<file path="config.mk">
export PLATFORM = asap7
export DESIGN_NAME = servo_pwm_gen
export DESIGN_NICKNAME = d
export VERILOG_FILES = /design/src/rtl/servo_pwm_gen.sv
export SDC_FILE = /design/constraint.sdc
export NUM_CORES = 1
export LEC_CHECK = 0
export BUFFER_PORTS_ARGS = -buffer_cell BUFx2_ASAP7_75t_R
export CORE_MARGIN = 1.5
export CORE_UTILIZATION = 45
export CORNER = TC
export DETAILED_ROUTE_END_ITERATION = 10
export SLEW_MARGIN = 30
export SYNTH_ARGS = -nofsm -noshare
export SYNTH_HDL_FRONTEND = slang
export SYNTH_SLANG_ARGS = --single-unit
</file>
<file path="constraint.sdc">
# times in ps, capacitances in fF
create_clock -name Clk -period 2120 [get_ports Clk]
set_input_delay 212 -clock Clk [delete_from_list [all_inputs] [get_ports Clk]]
set_output_delay 212 -clock Clk [all_outputs]
set_load 1 [all_outputs]
</file>
<file path="src/rtl/servo_pwm_gen.sv">
// servo_pwm_gen: hobby-servo PWM with clamped, slew-limited angle applied at frame boundaries
module servo_pwm_gen #(
  parameter int TICK_DIV     = 50,
  parameter int FRAME_US     = 20000,
  parameter int MIN_PULSE_US = 500,
  parameter int US_PER_DEG   = 11,
  parameter int MAX_STEP     = 2,
  parameter int RESET_ANGLE  = 60
) (
  input  logic       Clk,
  input  logic       Rst,
  input  logic [7:0] iAngle,
  input  logic       iAngleValid,
  input  logic       iEnable,
  output logic       oPwm,
  output logic       oFrameStart,
  output logic [7:0] oAngleCur,
  output logic       oSettled
);
  localparam logic [15:0] RST_WIDTH = 16'(MIN_PULSE_US + RESET_ANGLE * US_PER_DEG);
  logic [15:0] presc, us_cnt, us_nxt, width, width_nxt;
  logic [7:0]  target, cur_nxt, up, dn;
  logic        en_lat, en_nxt, tick, boundary;
  // next-state values; the PWM compare uses these post-edge values so pulse and frame start align
  always_comb begin
    tick      = presc == 16'(TICK_DIV - 1);
    boundary  = tick && us_cnt == 16'(FRAME_US - 1);
    us_nxt    = boundary ? 16'd0 : tick ? us_cnt + 16'd1 : us_cnt;
    up        = target - oAngleCur;
    dn        = oAngleCur - target;
    cur_nxt   = !boundary ? oAngleCur :
                target > oAngleCur ? (up > 8'(MAX_STEP) ? oAngleCur + 8'(MAX_STEP) : target) :
                (dn > 8'(MAX_STEP) ? oAngleCur - 8'(MAX_STEP) : target);
    width_nxt = boundary ? 16'(MIN_PULSE_US) + 16'(cur_nxt) * 16'(US_PER_DEG) : width;
    en_nxt    = boundary ? iEnable : en_lat;
  end
  // counters, target/applied angle, and registered outputs
  always_ff @(posedge Clk or posedge Rst) begin
    if (Rst) begin
      presc       <= '0;
      us_cnt      <= '0;
      target      <= 8'(RESET_ANGLE);
      oAngleCur   <= 8'(RESET_ANGLE);
      width       <= RST_WIDTH;
      en_lat      <= 1'b0;
      oPwm        <= 1'b0;
      oFrameStart <= 1'b0;
      oSettled    <= 1'b1;
    end else begin
      presc       <= tick ? 16'd0 : presc + 16'd1;
      us_cnt      <= us_nxt;
      target      <= iAngleValid ? (iAngle > 8'd180 ? 8'd180 : iAngle) : target;
      oAngleCur   <= cur_nxt;
      width       <= width_nxt;
      en_lat      <= en_nxt;
      oPwm        <= en_nxt && us_nxt < width_nxt;
      oFrameStart <= boundary;
      oSettled    <= oAngleCur == target;
    end
  end
endmodule
</file>
==> results of run 1 <==
-- logic make-up (layout without fill, tap and decap cells) --
kind of cell / count (synthesis) / count (layout)
AND/OR/NAND/NOR: 205 / 205
XOR/XNOR: 63 / 63
flip-flops: 68 / 68
AO/OA/AOI/OAI: 149 / 149
other: 1 / 68
adder cells (fa/ha/maj): 26 / 26
buffers and inverters: 89 / 99
-- worst max-delay path: stages, from the launching register on --
cell and delay [ps]:
DFFASRHQNx1 109, INVx2 43, AO22x2 38, OA21x2 35
AND2x2 26, OR5x1 53, OR4x1 66, AO32x1 43
AOI221x1 54, INVx2 33, FAx1 74, FAx1 71
INVx1 22, FAx1 28, MAJx2 35, MAJx2 31
MAJx2 34, OA211x2 34, OR4x1 46, AO31x2 24
OA31x2 28, OA211x2 41, OR3x1 29, OA211x2 31
-- placed cells by master (no fill, tap or decap), drive strengths merged, types with 23 or more instances in the layout --
cell type and count:
AND3 28, XNOR2 40, NAND2 40, INV 63
DFFASRHQN 68, OA211 23, BUF 36, AND2 39
XOR2 23, OR3 23, TIEHI 68
-- where the power goes --
part / total (mW) / internal (mW) / switching (mW)
logic: 0.0124 / 0.00490 / 0.00739
clock network: 0.0264 / 0.0123 / 0.0142
registers: 0.0237 / 0.0225 / 0.00119
-- sequential cells by signal (all words and copies together), names as in the netlist --
| register | count |
|---|---|
| width | 16 |
| target | 8 |
| oSettled | 1 |
| oPwm | 1 |
| presc | 16 |
| oAngleCur | 8 |
| oFrameStart | 1 |
| en_lat | 1 |
| us_cnt | 16 |
-- metrics by stage --
step           instances  area [sq um]  total power [mW]  hold slack (ps)
6_report             778          91.5            0.0625             56.7
5_1_grt              778          91.5            0.0649             57.8
4_1_cts              778          91.5            0.0627             56.9
3_5_place_dp         763          89.9            0.0366             57.0
3_3_place_gp         763          89.9            0.0366             57.3
2_1_floorplan        668          88.0            0.0352             55.0
-- path summary, 6_finish.rpt --
path	start	to	slack, ps	cells past startpoint
hold / removal	width[4]	width[4]	57	1
hold reg to reg	width[4]	width[4]	57	1
setup reg to reg	oAngleCur[1]	oPwm	1079	23
max in group asynchronous	Rst	oAngleCur[3]	1774	3
setup / recovery	oAngleCur[1]	oPwm	1079	23
min in group asynchronous	Rst	width[13]	181	2
-- per-layer routing --
metal / track usage, % / part of all wire, % / up-vias
M7: 0 / 0 / -
M5: 1.59 / 1.7 / 0
M2: 16.4 / 39 / 3323
M4: 1.76 / 6.2 / 25
M6: 0 / 0 / 0
M3: 15.6 / 53 / 251
M1: - / - / 2168
-- final cells by class --
cell class              count  share of cell area, %
multi-input cells         443                   58.6
flip-flops and latches     68                   28.2
tie cells                  68                   3.25
well taps                 100                   3.19
inverters                  60                   3.12
repair buffers             24                   1.94
clock buffers              12                   1.50
clock inverters             3                  0.271
==> impl_results.md, run 1 <==
- Status: finished, final reports clean
- RSZ-0062 raised after global routing: false
- Post-layout nets: roughly 700
- Hold Fails Final Rpt: 0
- IO Pins: 23
- Filler cells: around 960
- DRT iter0 DRCs: between 100 and 150
- H-tree Lvls: 3
- Fin crit period: between 1000 and 1500 ps
- Crit path max fanout: 15
- M2 WL: between 600 and 700 um
- DRC: 0
- DR WL M4: 105 um
- DRT Pass-1 Iters: 3
- Register area: about 26 sq um
- # hold bufs at CTS: 0
- Longest Clk Path Bufs: 2
- Kind of start point of the critical path: register
- TritonCTS Buffers: 9
- ANT nets after route: 0
- Yosys top cell area share: between 30% and 40%
- Synthesis-stage register bit count: 68
- Largest family of logic cells by synthesized area: compound AO/OA/AOI/OAI gates
- First-pass GRT wire length: around 2700 um
- TNS Setup: 0 ps
- Fin crit share: between 40 and 50%
- GRT Util Overall: roughly 7.3%
- Drt total wl: around 1700 um
- Cell area after synthesis: 85.0 sq um
- N_diodes: 0
- # setup viols final: 0
- Adder-cell share of the synthesized area: under 10%
- Total Die Area: roughly 280 sq um
- Num rows: 50
- VDD IR max: around 0.23 mV
- Worst Hold Class: reg2reg
- Final global-route overflow total: 0
- Worst skew pair latency: about 63 ps
- Initial Util: 45.9%
- Final HPWL DP: 1290 um
- Placer Congestion: between 0.5 and 0.6
- Post-detailed-route wirelength per cell: around 2.2 um
- Most frequent cell after synthesis: DFFASRHQNx1
- CTS root buffer: BUFx4
- Die W: between 15 and 20 um
- Layout Skew: ~4.4 ps
- WS Path Type: reg2reg
- Clock sinks: between 60 and 70
- Sequential-to-total area share from yosys stat: a little under a third
- Post-place setup slack: roughly 1100 ps
- Ys Warns: 1
- Utilization after layout: 49.4%
- Simple-Gate Fraction of Synth Area: 22.5%
- Main flop type after synthesis: DFFASRHQNx1
- CTS tree: built
- Xor/xnor cell area share of the yosys netlist: a little under an eighth
- Core area: around 190 sq um
- Largest net degree at the start of global routing: 36
- Total number of vias: slightly below 6000
- Slew HR: a little under half
- Area contributors post-synth: DFFASRHQNx1 30%, XNOR2x2 6.8%, XOR2x2 4.3%
- Vias/cell: between 7 and 8
- Resize count post-CTS: 0
- Port buffer count: 22
- Measured slew at the worst slew-check pin: 171 ps
- Pwr Density: 683 nW/um^2
- Post-synth top area cell: DFFASRHQNx1
- Number of global-route vias before repair: between 5000 and 6000
- Max frequency: 0.961 GHz
- Clk slew on worst S/H paths: roughly 23 ps
- Post-synthesis instance total: about 600
- WL M3: between 800 and 900 um
- Setup slack after layout: approximately 1100 ps
- Crit path DAT: about 1100 ps
- Area of the multi-input gates: ~54 sq um
- Commonest cells post-synth: 68 x DFFASRHQNx1, 47 x INVx1, 40 x NAND2x1
- Compound-cell area share of the yosys netlist: roughly a quarter
- Die Ht: approximately 17 um
- CP Data Required Time: approximately 2200 ps
- Area growth from synthesis to layout: 7.61%
- Post-CTS setup buffer count: 0
- Max-Cap Viols: 0
- Library cells used by synthesis: 48
- Critical path endpoint category: register
- Final Slew Violations: 0
- Share of post-route cells with drive strength above 1: between 30% and 40%
- Synthesized area per cell: between 0.1 and 0.15 sq um
- Leak pwr: around 80 nW
- Post-synth ARST share: 100%
Note: power is estimated with default switching activity, not from simulation.
==> run 2, diff against run 1 <==
clock period = 990 ps   (was 2120 ps; I/O delays follow)
==> run 2 against run 1 <==
- clock-buffer cell count decreased by 1
- via count rose by 0.76%
- clock power grew 130%
- combinational power is 130% higher
- final area up 2.4%
==> impl_results.md, run 2 (synthesis gave the netlist of run 1 again) <==
- Worst setup startpoint: oAngleCur[2]
- Reg2Reg Depth: 29
- Die W: ~17 um
- H-tree Lvls: 3
- WL M3: 899 um
- Pwr Density: 1470 nW/um^2
- Crit path DAT: 1003 ps
- Placed insts: 777
- Critical path endpoint category: register
- Final HPWL DP: around 1300 um
- Num rows: 50
- Final Slew Violations: 0
- DRT iter0 DRCs: around 170
- R2R Path Start: oAngleCur[2]
- IO Pins: 23
- Setup slack after layout: 33.7 ps
- Post-detailed-route wirelength per cell: between 2 and 2.5 um
- Area after DPL: slightly above 90 sq um
- Clock sinks: 68
- M2 WL: roughly 650 um
- Fin crit share: a little over nine tenths
- Filler cells: between 900 and 1000
- Hold Fails Final Rpt: 0
- GRT Util Overall: 7.17%
- Area growth from synthesis to layout: 10.2%
- Post-Layout Inst Area: 93.7 sq um
- First-pass GRT wire length: between 2000 and 3000 um
- Largest regs: presc x16, us_cnt x16, width x16
- Vias/cell: approximately 7.3
- Max-Cap Viols: 0
- Leak pwr: roughly 83 nW
- Port buffer count: 22
- Die Ht: approximately 17 um
- CTS root buffer: BUFx4
- Longest Clk Path Bufs: 2
- Drt total wl: ~1700 um
- Post-layout nets: approximately 720
- DRT Pass-1 Iters: 4
- DR WL M4: 105 um
- Worst Hold Depth: 2
- CTS tree: built
- TNS Setup: 0 ps
- Top cell family by delay on the critical path: compound AO/OA/AOI/OAI gates
- Initial Util: a little under half
- Status: finished, final reports clean
- Utilization after layout: 50.6%
- TritonCTS Buffers: 9
- RSZ-0062 raised after global routing: false
- Slew HR: a little over half
- Crit-path slowest cell: DFFASRHQNx1
- Layout Skew: about 5.3 ps
- Kind of start point of the critical path: register
- Worst skew pair latency: about 65 ps
- Reg2reg end: oPwm
- # hold bufs at CTS: 0
- WS Path Type: reg2reg
- Measured slew at the worst slew-check pin: 150 ps
- DRC: 0
- Max frequency: 1.05 GHz
- Top sig layer: M5
- Core area: about 190 sq um
- Fin crit period: about 960 ps
- Reg2Reg Setup Slack: between 30 and 40 ps
- Crit path capture: oPwm
- Number of global-route vias before repair: between 5000 and 6000
- Most common cell on crit path: AO21x1
- Worst path buffer plus inverter count: 4
- Critical Path Max Stage Delay: roughly 90 ps
- Final global-route overflow total: 0
- Finished Layout Cells: ~800
- ANT nets after route: 0
- N_diodes: 0
- Clk slew on worst S/H paths: 27 ps
- Total Die Area: 280 sq um
- Worst Hold Class: in2reg
- Placer Congestion: 0.573
- CP Data Required Time: 1037 ps
- VDD IR max: approximately 0.7 mV
- # setup viols final: 0
- Most frequent cells in the layout: 68 x DFFASRHQNx1, 68 x TIEHIx1, 46 x INVx1
- Post-place setup slack: 24.6 ps
- Share of post-route cells with drive strength above 1: about two fifths
- Crit path max fanout: 11
- Largest net degree at the start of global routing: between 40 and 50
- Crit path depth: 29
- Total number of vias: just under 6000
## run 2: worst min-delay path by stage
stage                            from         to  slack (ps)
after CTS                 iAngleValid  target[6]          47
after detailed placement     width[4]   width[4]          58
after global placement       width[4]   width[4]          57
after floorplan              width[6]   width[6]          55
after global routing      iAngleValid  target[6]          45
final                     iAngleValid  target[6]          50
## run 2: report_power, final
part / internal (mW) / total (mW) / switching, mW
combinational: 0.0117 / 0.0290 / 0.0173
sequential: 0.0482 / 0.0494 / 0.00118
clock: 0.0269 / 0.0594 / 0.0324
total: 0.0868 / 0.138 / 0.0509
## run 2: timing repair
item,CTS,global route
gates resized for setup,0,1
endpoints found under the setup margin,0,1
setup buffers,0,9
## run 2: area by class of cell
cell class	instances	area, sq um	share of cell area [%]
Multi-Input combinational cell	443	53.6	57.2
Sequential cell	68	25.8	27.5
Timing Repair Buffer	47	3.85	4.11
Tie cell	68	2.97	3.17
Tap cell	100	2.92	3.11
Inverter	60	2.86	3.05
Clock buffer	11	1.33	1.42
Clock inverter	4	0.379	0.405
## run 2: worst reg2reg max path, delay by kind of cell, from the launching register on
kind	cells	stage delay, ps
AOI/OAI and AO/OA	14	431
xor gates and xnor gates	4	138
and+or+nand+nor	4	113
DFF	1	90
adders and majority gates	3	90
buffers and inverters	4	77
## run 2: layer usage
layer / GRT usage (%) / up-vias
M1: - / 2211
M2: 15.7 / 3328
M3: 15.8 / 246
M4: 1.76 / 26
M5: 1.26 / 0
M6: 0 / 0
M7: 0 / -
## run 2: stage by stage
step | power (mW) | hold WS (ps)
2_1_floorplan | 0.0752 | 55.0
3_3_place_gp | 0.0787 | 57.5
3_5_place_dp | 0.0789 | 57.8
4_1_cts | 0.138 | 47.1
5_1_grt | 0.143 | 45.1
6_report | 0.138 | 49.6
